### src/rtl/bp_pkg.sv
// Shared definitions for the branch-prediction resolve queue.
//   TAKEN / NOT_TAKEN : direction encodings used by predictor and execute
//   bp_entry_t        : one in-flight prediction {taken, pc} at the default tag width
//   sat_inc           : saturating increment used by the statistics counters
package bp_pkg;

  localparam logic TAKEN     = 1'b1;
  localparam logic NOT_TAKEN = 1'b0;

  localparam int BP_PC_W  = 8;
  localparam int BP_CNT_W = 16;

  typedef struct packed {
    logic               taken;
    logic [BP_PC_W-1:0] pc;
  } bp_entry_t;

  // Returns value + 1, or value unchanged once it has reached max_value.
  // Operands are carried at 32 bits so any counter width up to 32 can use it.
  function automatic logic [31:0] sat_inc(input logic [31:0] value,
                                          input logic [31:0] max_value);
    return (value >= max_value) ? value : value + 32'd1;
  endfunction

endpackage

### src/rtl/bp_sat_counter.sv
// Saturating up-counter for branch statistics.
//   clk   : clock
//   rst   : asynchronous active-high reset, clears value
//   inc   : increment request for this cycle
//   value : current count, sticks at all-ones
module bp_sat_counter
  import bp_pkg::*;
#(
  parameter int CNT_W = BP_CNT_W
) (
  input  logic             clk,
  input  logic             rst,
  input  logic             inc,
  output logic [CNT_W-1:0] value
);

  localparam logic [CNT_W-1:0] MAX_VALUE = '1;

  always_ff @(posedge clk or posedge rst) begin
    if (rst) begin
      value <= '0;
    end else if (inc) begin
      value <= CNT_W'(sat_inc(32'(value), 32'(MAX_VALUE)));
    end
  end

endmodule

### src/rtl/bp_resolve_queue.sv
// In-order tracker of in-flight branch predictions between the predictor
// and the execute stage.
//   pred_valid/pred_ready/pred_taken/pred_pc : prediction capture
//   res_valid/res_taken                      : outcome of the oldest branch
//   flush                                    : discard all in-flight entries
//   upd_en/upd_result                        : predictor training strobe
//   mispredict/mispredict_pc                 : mispredict pulse and held PC
//   count/empty/full                         : occupancy
//   underflow_err                            : sticky resolve-while-empty
//   total_cnt/miss_cnt                       : saturating statistics
//
// Handshakes: a prediction is taken on a rising edge where pred_valid and
// pred_ready are both high; pred_ready is a function of registered occupancy
// only, so a pop in the same cycle never frees a slot for a push. A resolve
// is taken where res_valid is high and the queue is non-empty; its results
// appear on upd_en/upd_result/mispredict one cycle later.
module bp_resolve_queue
  import bp_pkg::*;
#(
  parameter int DEPTH = 4,
  parameter int PC_W  = BP_PC_W,
  parameter int CNT_W = BP_CNT_W
) (
  input  logic                     clk,
  input  logic                     rst,
  input  logic                     pred_valid,
  output logic                     pred_ready,
  input  logic                     pred_taken,
  input  logic [PC_W-1:0]          pred_pc,
  input  logic                     res_valid,
  input  logic                     res_taken,
  input  logic                     flush,
  output logic                     upd_en,
  output logic                     upd_result,
  output logic                     mispredict,
  output logic [PC_W-1:0]          mispredict_pc,
  output logic [$clog2(DEPTH):0]   count,
  output logic                     empty,
  output logic                     full,
  output logic                     underflow_err,
  output logic [CNT_W-1:0]         total_cnt,
  output logic [CNT_W-1:0]         miss_cnt
);

  localparam int PTR_W = $clog2(DEPTH);

  typedef struct packed {
    logic            taken;
    logic [PC_W-1:0] pc;
  } entry_t;

  entry_t           mem [DEPTH];
  logic [PTR_W-1:0] head;
  logic [PTR_W-1:0] tail;
  logic [PTR_W:0]   count_q;

  logic   push_ok;
  logic   pop_ok;
  logic   miss_now;
  logic   clear_now;
  entry_t head_entry;

  assign empty      = (count_q == '0);
  assign full       = (count_q == (PTR_W+1)'(DEPTH));
  assign pred_ready = !full;
  assign count      = count_q;

  assign head_entry = mem[head];
  assign push_ok    = pred_valid && pred_ready;
  assign pop_ok     = res_valid && !empty;
  assign miss_now   = pop_ok && (head_entry.taken != res_taken);
  // A mispredict makes every younger entry wrong-path, so it empties the
  // queue exactly like an external flush; any same-cycle push is dropped.
  assign clear_now  = flush || miss_now;

  // Entry storage is not reset; only slots between head and tail are read.
  always_ff @(posedge clk) begin
    if (push_ok && !clear_now) begin
      mem[tail] <= '{taken: pred_taken, pc: pred_pc};
    end
  end

  always_ff @(posedge clk or posedge rst) begin
    if (rst) begin
      head    <= '0;
      tail    <= '0;
      count_q <= '0;
    end else if (clear_now) begin
      head    <= tail;
      count_q <= '0;
    end else begin
      if (push_ok) tail <= tail + 1'b1;
      if (pop_ok)  head <= head + 1'b1;
      case ({push_ok, pop_ok})
        2'b10:   count_q <= count_q + 1'b1;
        2'b01:   count_q <= count_q - 1'b1;
        default: count_q <= count_q;
      endcase
    end
  end

  // Resolve results, registered so they appear the cycle after acceptance.
  always_ff @(posedge clk or posedge rst) begin
    if (rst) begin
      upd_en        <= 1'b0;
      upd_result    <= 1'b0;
      mispredict    <= 1'b0;
      mispredict_pc <= '0;
      underflow_err <= 1'b0;
    end else begin
      upd_en     <= pop_ok;
      mispredict <= miss_now;
      if (pop_ok)                upd_result    <= res_taken;
      if (miss_now)              mispredict_pc <= head_entry.pc;
      if (res_valid && empty)    underflow_err <= 1'b1;
    end
  end

  bp_sat_counter #(.CNT_W(CNT_W)) u_total_cnt (
    .clk   (clk),
    .rst   (rst),
    .inc   (pop_ok),
    .value (total_cnt)
  );

  bp_sat_counter #(.CNT_W(CNT_W)) u_miss_cnt (
    .clk   (clk),
    .rst   (rst),
    .inc   (miss_now),
    .value (miss_cnt)
  );

endmodule

### config.mk
export PLATFORM = ihp-sg13g2
export DESIGN_NAME = bp_resolve_queue
export DESIGN_NICKNAME = d
export VERILOG_FILES = /design/src/rtl/bp_pkg.sv /design/src/rtl/bp_sat_counter.sv /design/src/rtl/bp_resolve_queue.sv
export SDC_FILE = /design/constraint.sdc
export NUM_CORES = 1
export LEC_CHECK = 0
export BUFFER_PORTS_ARGS = -buffer_cell sg13g2_buf_2
export CAP_MARGIN = 10
export CORE_UTILIZATION = 35
export DETAILED_ROUTE_END_ITERATION = 8
export PLACE_DENSITY_LB_ADDON = 0.08
export SETUP_SLACK_MARGIN = 0.1
export SLEW_MARGIN = 30
export SYNTH_ARGS = -nofsm -noshare
export SYNTH_HDL_FRONTEND = slang
export SYNTH_SLANG_ARGS = --single-unit
### constraint.sdc
create_clock -name clk -period 1.95 [get_ports clk]
set_input_delay 0.0975 -clock clk [delete_from_list [all_inputs] [get_ports clk]]
set_output_delay 0.0975 -clock clk [all_outputs]
set_load 0.01 [all_outputs]
Yosys cells after proc, flatten, opt, wreduce, memory -nomap -nowiden
Memories as Yosys holds them, arrays and structs flattened. Cells that the tools add are included.

Output and inout bits: 50. Bits in writable memories: 36. Memories: 1. Bits of input ports: 15. Word-level logic and storage cells: 47. Register bits after elaboration: 51.

Memory list: mem (words 4, bits a word 9, read ports 1, clocked after memory_dff 0, wr ports 1, line bp_resolve_queue.sv:52) `entry_t mem [DEPTH];`.

Mux-type cells: 6. Eq/ne operators: 4. Bitwise gates (word level): 3. Add/subtract/negate cells: 6. Reductions and logical operators: 15. $lt $le $gt $ge: 2.

Operators by type and width (number): $add A16 B1 Y16 const B (2); $ge A16 B16 Y1 const B (2); $pmux W3 S2 (1); $reduce_and A2 Y1 (3); $logic_and A1 B1 Y1 (5); $add A2 B1 Y2 const B (2); $mux W2 (2); $add A3 B1 Y3 const B (1); $eq A3 B3 Y1 const B (1); $logic_not A1 Y1 (3); $logic_not A3 Y1 (1); $mux W3 (1); $not A1 Y1 (3); $reduce_bool A3 Y1 (1); $sub A3 B1 Y3 const B (1); $eq A2 B1 Y1 const B (1); $eq A2 B2 Y1 const B (1); $mux W1 (2); $reduce_bool A2 Y1 (1); $logic_or A1 B1 Y1 (1); $ne A1 B1 Y1 (1).

Longest topological paths before layout
Gate-level depths: netlist (run 1).

Depth after elaboration: 9. Depth in mapped cells: 9. Mapped depth without buffers: 6.

Hierarchy
From an unflattened synthesis (run 1), not the netlist that was laid out.

Cells, all modules: 326. Area, all modules: 7310.2 um^2.

Modules (own cells, without submodules): bp_resolve_queue (instances 1, cells an instance 174, area an instance 4526.9 um^2, seq. area each 2694.4 um^2); bp_sat_counter (instances 2, cells an instance 76, area an instance 1391.6 um^2, seq. area each 783.8 um^2).

Worst setup path before layout (run 1)
OpenSTA, ideal clock, no wires.

Kind: flip-flop to flip-flop. Start: register count_q[0] (netlist: count[0]). End: memory mem[0][0] (netlist bit). Buffers on the path: 3. Arrival: 1240 ps. Data required time: 1828 ps. Library setup time: 122 ps. Stages on the path, launching flop included: 10. Slack: 589 ps. Period minus slack after synthesis: 1361 ps. Cell sequence: dfrbpq_1 nor3_2 nand2b_1 buf_8 inv_8 and3_1 buf_4 nor4_2 buf_4 mux2_1.

Longest elaborated chain between the ends: 9. Elaborated cells between the ends (all ways): 12. Classes of those cells: eq/ne: 1; mux: 2; reduce/logical: 9.

Ends and longest elaborated chain: start, declared (line bp_resolve_queue.sv:55) `logic [PTR_W:0] count_q;`; start signal, assigned (line bp_resolve_queue.sv:95) `2'b10: count_q <= count_q + 1'b1;`; start signal, assigned (line bp_resolve_queue.sv:96) `2'b01: count_q <= count_q - 1'b1;`; start signal, assigned (line bp_resolve_queue.sv:97) `default: count_q <= count_q;`; $logic_not A3 Y1 (line bp_resolve_queue.sv:63) `assign empty = (count_q == '0);`; via empty (line bp_resolve_queue.sv:38) `output logic empty,`; $logic_not A1 Y1 (line bp_resolve_queue.sv:70) `assign pop_ok = res_valid && !empty;`; $logic_and A1 B1 Y1 (line bp_resolve_queue.sv:70); via pop_ok (line bp_resolve_queue.sv:58) `logic pop_ok;`; $logic_and A1 B1 Y1 (line bp_resolve_queue.sv:71) `assign miss_now = pop_ok && (head_entry.taken != res_taken);`; $logic_or A1 B1 Y1 (line bp_resolve_queue.sv:74) `assign clear_now = flush || miss_now;`; $logic_not A1 Y1 (line bp_resolve_queue.sv:78) `if (push_ok && !clear_now) begin`; $logic_and A1 B1 Y1 (line bp_resolve_queue.sv:78); $mux W1 (line bp_resolve_queue.sv:78); $mux W1 (implied by the code) (line bp_resolve_queue.sv:79) `mem[tail] <= '{taken: pred_taken, pc: pred_pc};`; end, declared (line bp_resolve_queue.sv:52).

The timed path passes the listed nets, and every way through them passes these cells.

Worst setup path in the final report (run 1)
Start: register count_q[0] (netlist: count[0]). End: register u_miss_cnt.value[14].

Longest elaborated chain between the ends: 5.

Ends and longest elaborated chain: $logic_not A3 Y1 (line bp_resolve_queue.sv:63); $logic_not A1 Y1 (line bp_resolve_queue.sv:70); $logic_and A1 B1 Y1 (line bp_resolve_queue.sv:70); via pop_ok (line bp_resolve_queue.sv:58); $logic_and A1 B1 Y1 (line bp_resolve_queue.sv:71); $reduce_and A2 Y1 (no source line); end signal, assigned (line bp_sat_counter.sv:23) `value <= CNT_W'(sat_inc(32'(value), 32'(MAX_VALUE)));`; end, declared (line bp_sat_counter.sv:14) `output logic [CNT_W-1:0] value`.

The timed path passes the listed nets, and every way through them passes these cells. A chain may end at the register's enable or synchronous reset.

==> impl_metrics.ini, run 1 <==
[placed_design]
globalplace.congestion = 0.4612
detailedPlacementHpwl_um = 9197
numPortBuffers = 64
placed_area_um2 = 8098

[global_routing]
grtUsageTotal = 0.05456
grt_most_used_layer = Metal2
grt_max_degree = 17
grt_pass1_vias = 2871
grt_use_metal2 = 0.1328
gr-usage-metal4 = 0
antenna_found_initial = 0
overflow = 0
use_metal3 = 0.08972
grt_first_pass_wirelength_um = 19480

[timing]
fmax_mhz = 618.4
slew_worst_pin_ns = 0.4624
setup_tns_ns = 0
final-setup-viol-count = 0
number_of_max_fanout_violations_in_the_final_report = 1
finalCriticalPeriod_ns = 1.617
min_period_over_period = 0.8292
clock_tree_skew_after_final_layout_ns = 0.007697
maxSlewHeadroom = 0.8156
report.final.hold_viol_count = 0
rsz0062_at_grt = false
final-max-slew-violation-count = 0

[route]
drt-initial-drc-count = 61
drt-total-wl_um = 12390
vias_per_cell = 5.848
detailroute.wirelength.metal4_um = 77
detail_route.first_pass.iterations = 4
detail_route.wl_per_cell_um = 27.65
post-route-drc-count = 0
detail-route-antenna-nets = 0
metal3RoutedLength_um = 5655
drt-metal2-wl_um = 6655
via_count = 2620

[setup_path]
worstPathCellList = nor3_2 > nand2b_1 > inv_8 > and3_1 > buf_1 > and4_1 > mux2_1
critPathLaunchType = flip-flop
critical-path-max-stage-delay_ns = 0.26
cp.buffers_inverters = 2
worstPathArrival_ns = 1.79
worst-endpoint-required_ns = 2.13
worstPathMaxFanout = 8
critical_path.endpoint_type = flip-flop
cpLargestDelayFamily = simple AND/OR/NAND/NOR gates
timing_worst_setup_path_type = reg2reg
cp_slowest_cell = dfrbpq_1

[logic_synthesis]
synth_comb_area_leader = multiplexers
synth_sequential_area_ratio = 0.5867
synth.top_cell.area_share = 0.5867
ys_seq_elements = 87
synth.area.top_cells = dfrbpq_1 (59%), mux2_1 (12%), mux4_1 (4.2%)
yosysTopAreaCell = dfrbpq_1
post_synth_inst_count = 314
syn_area_um2 = 7265
yosys.area_share.simple = 0.1261
yosys_warnings = 1
synth_area_per_cell_um2 = 23.14
post_synth_xor_area_fraction = 0.05994
post_synthesis_compound_gate_area_fraction = 0.02572
synth.area.mux_share = 0.1696
netlist-cell-type-count = 35

[clock_tree]
ctsLongestPathBuffers = 2
clkSinkCount = 87
cts_setup_buffers = 0
insertion_delay_ns = 0.29
clk_transition_reported_paths_ns = 0.03
cts_root_buf = buf_8
cts_htree_levels = 4
clock_tree_from_tritoncts = done
cts_inserted_buffers = 17

[cells_and_area]
post_route_cells_drive_above_1_share = 0.1987
mostFrequentLayoutCells = dfrbpq_1 (87), buf_2 (66), mux2_1 (50)
post-route-cell-area_um2 = 8932
synthToLayoutAreaGrowth_pct = 22.95
layout.cells.most_common = dfrbpq_1
antenna-diode-count = 0
layout.nets = 456

[status]
violations_in_the_final_reports = max-fanout violations
outcome = finished, violations left

[worst_hold_path]
hp-class = in2reg

[floorplan]
rows = 37
io_pins = 65
n_tap_cell = 0
die_height_um = 179.1
dieArea_um2 = 32070
core_area_um2 = 20070
initial_utilization = 0.3619
die-width_um = 179.1

[power]
p_leak_uw = 0.7555
power_density_nw_per_um2 = 751.1
peak_supply_drop_mv = 6.221

[job]
max_cap_viol_count = 0
sequential cells by signal, indices dropped and copies added, names as in the netlist:
| register | flops |
|---|---|
| mispredict_pc | 8 |
| mispredict | 1 |
| head | 2 |
| underflow_err | 1 |
| u_miss_cnt.value | 16 |
| tail | 2 |
| upd_en | 1 |
| mem | 36 |
| count | 3 |
| upd_result | 1 |
| u_total_cnt.value | 16 |
cell type report:
| type | count | area, um^2 |
|---|---|---|
| Timing Repair Buffer | 85 | 754.8 |
| Inverter | 13 | 83.46 |
| Fill cell | 1176 | 11140 |
| Sequential cell | 87 | 4262 |
| Multi-Input combinational cell | 201 | 2772 |
| Clock buffer | 17 | 749.3 |
| Tie cell | 36 | 261.3 |
| Clock inverter | 9 | 48.99 |
synth_stat cells (all sizes together):
library cell / number
xnor2: 21
nor4: 7
buf: 12
o21ai: 7
nand4: 12
dfrbpq: 87
nand2b: 4
xor2: 9
tiehi: 1
and4: 4
and2: 2
mux4: 8
mux2: 51
nor2b: 1
or2: 3
nor3: 10
or3: 3
and3: 2
nor2: 12
nand3b: 1
or4: 3
inv: 13
a22oi: 1
a21o: 2
nand3: 13
a21oi: 8
a221oi: 1
nand2: 16
path summary, 6_finish.rpt:
path                                      start              endpoint  slack, ns  cells past startpoint
setup reg to reg                       count[0]  u_miss_cnt.value[14]       0.33                      7
setup / recovery                       count[0]  u_miss_cnt.value[14]       0.33                      7
hold / removal                            flush               head[1]       0.02                      2
max in group asynchronous                   rst      mispredict_pc[1]       1.27                      4
min in group asynchronous                   rst   u_miss_cnt.value[9]       0.10                      2
hold reg to reg            u_miss_cnt.value[12]  u_miss_cnt.value[12]       0.29                      1
where the power goes:
part           switching (uW)  internal [uW]
Sequential                295           3280
Clock                     570           1240
Combinational             528            793
cells by family (layout without fill, tap and decap cells):
| kind of cell | count (synthesis) | count (layout) |
|---|---|---|
| flops | 87 | 87 |
| xor+xnor | 30 | 30 |
| buf+inv | 25 | 124 |
| other cells | 1 | 36 |
| compound gates | 19 | 19 |
| simple gates | 93 | 93 |
| mux | 59 | 59 |
layer usage:
layer | vias up | share of wire
Metal1 | 1430 | -
Metal2 | 1175 | 0.54
Metal3 | 15 | 0.46
Metal4 | 0 | 0.0062
Metal5 | - | 0
stage by stage:
stage          power, uW  setup slack (ns)  hold WS, ns  utilization  instances
6_report            6709            0.3330      0.01804       0.4450        448
5_1_grt             7034            0.1481     0.005185       0.4450        448
4_1_cts             6785            0.2605     0.001335       0.4432        446
3_5_place_dp        4947            0.2859       0.2802       0.4034        420
3_3_place_gp        4935            0.3351       0.2802       0.4034        420
2_1_floorplan       4521            0.5888       0.1794            -        349
timing repair:
action / 4_1_cts / 5_1_grt
hold buffers: 0 / 2
resized for setup: 0 / 2
setup endpoints to repair: 0 / 6
hold endpoints to repair: 0 / 3
(Power assumes the default switching activity.)
==> inputs of run 2 (changes only) <==
- clock period: 1.95 -> 1.6 ns (I/O delays scaled with it)
==> impl_metrics.ini, run 2 (synthesized netlist as in run 1, its figures left out) <==
[timing]
clock_tree_skew_after_final_layout_ns = 0.003095
hold_ws_ns = 0.01288
maxSlewHeadroom = 0.8624
rsz0062_at_grt = false
final-setup-viol-count = 0
min_period_over_period = 0.8804
slew_worst_pin_ns = 0.3450
fmax_mhz = 709.9
number_of_max_fanout_violations_in_the_final_report = 1
final-max-slew-violation-count = 0
setup_tns_ns = 0
report.final.hold_viol_count = 0
finalCriticalPeriod_ns = 1.409

[worst_hold_path]
hp-class = in2reg

[route]
drt-initial-drc-count = 117
via_count = 2705
detail_route.first_pass.iterations = 4
vias_per_cell = 5.780
detail-route-antenna-nets = 0
detail_route.wl_per_cell_um = 27.29
post-route-drc-count = 0
drt-total-wl_um = 12770

[floorplan]
die-width_um = 179.1
initial_utilization = 0.3619
rows = 37
core_area_um2 = 20070
n_tap_cell = 0
dieArea_um2 = 32070
die_height_um = 179.1
io_pins = 65

[cells_and_area]
largest_register_ff_count = 36
post_route_cells_drive_above_1_share = 0.2115
layout_top_registers = mem: 36 flops, u_miss_cnt.value: 16 flops, u_total_cnt.value: 16 flops
mostFrequentLayoutCells = dfrbpq_1 (87), buf_2 (73), mux2_1 (50)
register_ranked_first_by_flip_flop_count = mem
layout.cells.most_common = dfrbpq_1
synthToLayoutAreaGrowth_pct = 26.50
layout.nets = 476
antenna-diode-count = 0

[power]
power_density_nw_per_um2 = 897.1
net-switching-power_uw = 1721
power_switching_share = 0.2088
peak_supply_drop_mv = 12.75
sequentialPowerShare = 0.527
p_comb_frac = 0.205
p_leak_uw = 0.7379
p_clk_frac = 0.267
intPower_uw = 6522

[setup_path]
worst-endpoint-required_ns = 1.77
worstPathMaxFanout = 6
critPathLaunchType = flip-flop
worstPathCellList = mux2_1 > mux2_2 > and3_2 > buf_2 > and4_1 > mux2_1
cp_slowest_cell = dfrbpq_1
cp.buffers_inverters = 1
critical_path.endpoint_type = flip-flop
cpLargestDelayFamily = multiplexers
timing_worst_setup_path_type = reg2reg
timing.reg2reg.setup_slack_ns = 0.19
worstPathArrival_ns = 1.58
critical-path-max-stage-delay_ns = 0.22
critical-path-top-cell-by-count = mux2_1

[clock_tree]
cts_htree_levels = 4
cts_root_buf = buf_8
clk_transition_reported_paths_ns = 0.03
insertion_delay_ns = 0.29
clock_tree_from_tritoncts = done
clkSinkCount = 87
cts_inserted_buffers = 17
ctsLongestPathBuffers = 2

[global_routing]
grtUsageTotal = 0.05574
grt_pass1_vias = 2920
overflow = 0
antenna_found_initial = 0
grt_first_pass_wirelength_um = 19900
grt_max_degree = 17

[placed_design]
globalplace.congestion = 0.4655
detailedPlacementHpwl_um = 9574
numPortBuffers = 64

[job]
max_cap_viol_count = 0

[status]
violations_in_the_final_reports = max-fanout violations
outcome = finished, violations left
-- run 2: cell types whose count changed in the layout (fill, tap and decap cells not counted), sizes merged --
cell and delta:
buf +12, dlygate4sd3 +8
-- run 2: power groups by stage --
stage          combinational, uW  clock, uW  sequential, uW
2_1_floorplan               1180          0            4330
3_3_place_gp                1670          0            4380
5_1_grt                     1860       2340            4430
6_report                    1690       2200            4350
3_5_place_dp                1690          0            4380
4_1_cts                     1710       2250            4360
-- run 2: stage by stage --
step,area [um^2],total power (uW),setup slack [ns],cells,utilization
after floorplan,7519,5510,0.2388,349,-
after global placement,8187,6050,0.1494,430,0.4078
after CTS,9134,8325,0.1006,465,0.4550
after global routing,9190,8637,0.1074,468,0.4578
final,9190,8244,0.1914,468,0.4578
after detailed placement,8187,6074,0.1025,430,0.4078
-- run 2: worst reg2reg max path: stages, from the launching register on --
cell	delay, ns
dfrbpq_1	0.22
mux2_1	0.21
mux2_2	0.18
and3_2	0.20
buf_2	0.13
and4_1	0.18
mux2_1	0.16
-- run 2: layout make-up --
| type | count | area (um^2) |
|---|---|---|
| Clock buffer | 17 | 749.3 |
| Clock inverter | 9 | 48.99 |
| Fill cell | 1181 | 10880 |
| Timing Repair Buffer | 105 | 1002 |
| Tie cell | 36 | 261.3 |
| Multi-Input combinational cell | 201 | 2783 |
| Sequential cell | 87 | 4262 |
| Inverter | 13 | 83.46 |
-- run 2: final timing paths --
check,endpoint,start,cells after the start
worst min register to register,u_miss_cnt.value[8],u_miss_cnt.value[8],1
worst max register to register,u_miss_cnt.value[14],head[1],6
worst min-delay path,mem[1][0],pred_pc[0],2
max in group asynchronous,u_total_cnt.value[7],rst,4
min in group asynchronous,u_miss_cnt.value[11],rst,2
worst max-delay path,u_miss_cnt.value[14],head[1],6
-- run 2: metal layers --
layer | share of wire | vias up | global-route usage | routed length [um]
Metal2 | 0.54 | 1213 | 0.1368 | 6909
Metal4 | 0.0063 | 0 | 0 | 81
Metal3 | 0.45 | 21 | 0.09082 | 5781
Metal1 | - | 1471 | - | -
Metal5 | 0 | - | 0 | 0
-- run 2: repair_timing --
item                                    CTS  global route
endpoints found under the setup margin    3            50
gates resized for setup                   1             9
setup buffers                             0             2
endpoints found under the hold margin    14             1
hold buffers                              9             1
pin swaps                                 0             2
==> inputs of run 3 (changes only) <==
- CTS_CLUSTER_SIZE: not set -> 8
- SYNTH_HIERARCHICAL: not set -> 1
==> impl_metrics.ini, run 3 <==
[logic_synthesis]
ys_dominant_reg_cell = dfrbpq_1
synthMostInstantiatedCell = dfrbpq_1
synth_comb_area_leader = multiplexers
synth.top_cell.area_share = 0.5830
netlist-cell-type-count = 30
post_synthesis_compound_gate_area_fraction = 0.03053
yosysTopAreaCell = dfrbpq_1
post_synth_inst_count = 326
synth_sequential_area_ratio = 0.5830
synth.top_cells.by_count = dfrbpq_1 (87), mux2_1 (55), inv_1 (24), nor2_1 (19)
yosys.area_share.simple = 0.1301
synth.area.mux_share = 0.1834
synth.area.top_cells = dfrbpq_1 (58%), mux2_1 (14%), mux4_1 (4.7%)
synth_area_per_cell_um2 = 22.42
ys_seq_elements = 87
yosys_warnings = 5
post_synth_xor_area_fraction = 0.03773
syn_area_um2 = 7310

[global_routing]
grt_pass1_vias = 2987
grt_first_pass_wirelength_um = 19860
overflow = 0
antenna_found_initial = 0
grt_max_degree = 17
grtUsageTotal = 0.05626

[power]
p_leak_uw = 0.7386
power_switching_share = 0.2114
intPower_uw = 6587
sequentialPowerShare = 0.527
peak_supply_drop_mv = 24.62
net-switching-power_uw = 1766
power_density_nw_per_um2 = 900.4
p_clk_frac = 0.264
p_comb_frac = 0.209

[route]
post-route-drc-count = 0
drt-metal2-wl_um = 6867
vias_per_cell = 5.766
detail_route.wl_per_cell_um = 26.48
via_count = 2785
drt-total-wl_um = 12790
detailroute.wirelength.metal4_um = 100
detail_route.first_pass.iterations = 4
detail-route-antenna-nets = 0
drt-initial-drc-count = 88
metal3RoutedLength_um = 5821

[clock_tree]
ctsLongestPathBuffers = 2
clock_tree_from_tritoncts = done
clk_transition_reported_paths_ns = 0.03
insertion_delay_ns = 0.29
clkSinkCount = 87
cts_htree_levels = 4
cts_root_buf = buf_8
cts_inserted_buffers = 17

[status]
violations_in_the_final_reports = max-fanout violations
outcome = finished, violations left

[cells_and_area]
register_ranked_first_by_flip_flop_count = mem
synthToLayoutAreaGrowth_pct = 26.93
layout_top_registers = mem: 36 flops, u_miss_cnt/value: 16 flops, u_total_cnt/value: 16 flops
mostFrequentLayoutCells = dfrbpq_1 (84), buf_2 (69), mux2_1 (55)
final-instance-count-excl-fill = 483
filler_cell_count = 1178
finalCoreUtilization = 0.4607
antenna-diode-count = 0
post_route_cells_drive_above_1_share = 0.2174
layout.nets = 491
largest_register_ff_count = 36
layout.cells.most_common = dfrbpq_1

[timing]
maxSlewHeadroom = 0.8725
rsz0062_at_grt = true
finalCriticalPeriod_ns = 1.422
number_of_max_fanout_violations_in_the_final_report = 1
report.final.hold_viol_count = 0
final-setup-viol-count = 0
final-max-slew-violation-count = 0
clock_tree_skew_after_final_layout_ns = 0.004271
fmax_mhz = 703.2
min_period_over_period = 0.8887
slew_worst_pin_ns = 0.3197
setup_tns_ns = 0

[job]
max_cap_viol_count = 0

[floorplan]
io_pins = 65
core_area_um2 = 20140
initial_utilization = 0.3630
dieArea_um2 = 32230
die_height_um = 179.5
die-width_um = 179.5
rows = 37
n_tap_cell = 0

[placed_design]
numPortBuffers = 64
globalplace.congestion = 0.4715
detailedPlacementHpwl_um = 9715
place_inst = 444

[setup_path]
timing.reg2reg.setup_slack_ns = 0.18
worstPathArrival_ns = 1.60
worst-endpoint-required_ns = 1.78
timing_worst_setup_path_type = reg2reg
worstPathMaxFanout = 4
critPathLaunchType = flip-flop
critical_path.endpoint_type = flip-flop

[worst_hold_path]
hp-class = in2async
## run 3: cell types whose count changed after synthesis, moves of 3 or more
cell / delta
nor3_1: +5
nor2_1: +7
buf_1: -3
xor2_1: -4
or4_1: -3
xnor2_1: -7
inv_1: +12
mux2_1: +5
nand4_1: +3
## run 3: worst paths after layout
| check | from | to | depth (start not counted) |
|---|---|---|---|
| max | head[0] | u_miss_cnt/value[14] | 8 |
| min | rst | u_total_cnt/value[3] | 2 |
| max reg2reg | head[0] | u_miss_cnt/value[14] | 8 |
| min reg2reg | underflow_err | underflow_err | 1 |
| max in group asynchronous | rst | count[1] | 3 |
| min in group clk | res_taken | upd_result | 2 |
## run 3: critical path, stage by stage, from the launching register on
cell	delay [ns]
dfrbpq_2	0.19
mux4_1	0.22
xor2_1	0.15
and2_1	0.13
nand3_1	0.10
buf_1	0.10
nor2_2	0.10
nand4_1	0.15
mux2_1	0.16
## run 3: power groups by stage
stage	Sequential [uW]	Clock, uW	Combinational [uW]
after floorplan	4400	0	1200
after global placement	4440	0	1720
after detailed placement	4440	0	1730
after CTS	4420	2250	1760
after global routing	4500	2340	1920
final	4410	2200	1740
## run 3: kinds of logic (layout without fill, tap and decap cells)
| family | after synthesis | in the layout |
|---|---|---|
| AND/OR/NAND/NOR | 101 | 101 |
| flip-flops | 87 | 87 |
| multiplexers | 64 | 64 |
| buffers and inverters | 32 | 154 |
| AO/OA/AOI/OAI | 22 | 22 |
| XOR/XNOR | 19 | 19 |
| other | 1 | 36 |
## run 3: area by class of cell
type                       count  area (um^2)  area share
tie                           36        261.3     0.02816
clock inverter                 9        48.99    0.005280
inverter                      24        132.5     0.01427
clock buffer                  17        749.3     0.08076
multi-input combinational    206         2832      0.3052
timing repair buffer         104        987.0      0.1064
sequential                    87         4267      0.4599
## run 3: per-layer routing
| metal | part of all wire | track usage | vias to the layer above |
|---|---|---|---|
| Metal1 | - | - | 1512 |
| Metal2 | 0.54 | 0.1352 | 1259 |
| Metal3 | 0.46 | 0.09388 | 14 |
| Metal4 | 0.0078 | 0 | 0 |
| Metal5 | 0 | 0 | - |
## run 3: repair_timing
action | in CTS | in global routing
resized for setup | 0 | 12
endpoints found under the hold margin | 32 | 0
setup buffers | 0 | 3
hold buffers | 10 | 0
endpoints found under the setup margin | 0 | 37
## run 3: through the flow
step	hold WS [ns]	total power (uW)	worst slack [ns]	instance area (um^2)
finish	0.02248	8354	0.1780	9279
global route	0.003727	8763	0.07191	9279
CTS	0.005696	8431	0.1249	9215
detailed placement	0.2790	6175	0.1366	8254
global placement	0.2735	6163	0.1440	8254
floorplan	0.1942	5592	0.07000	7590
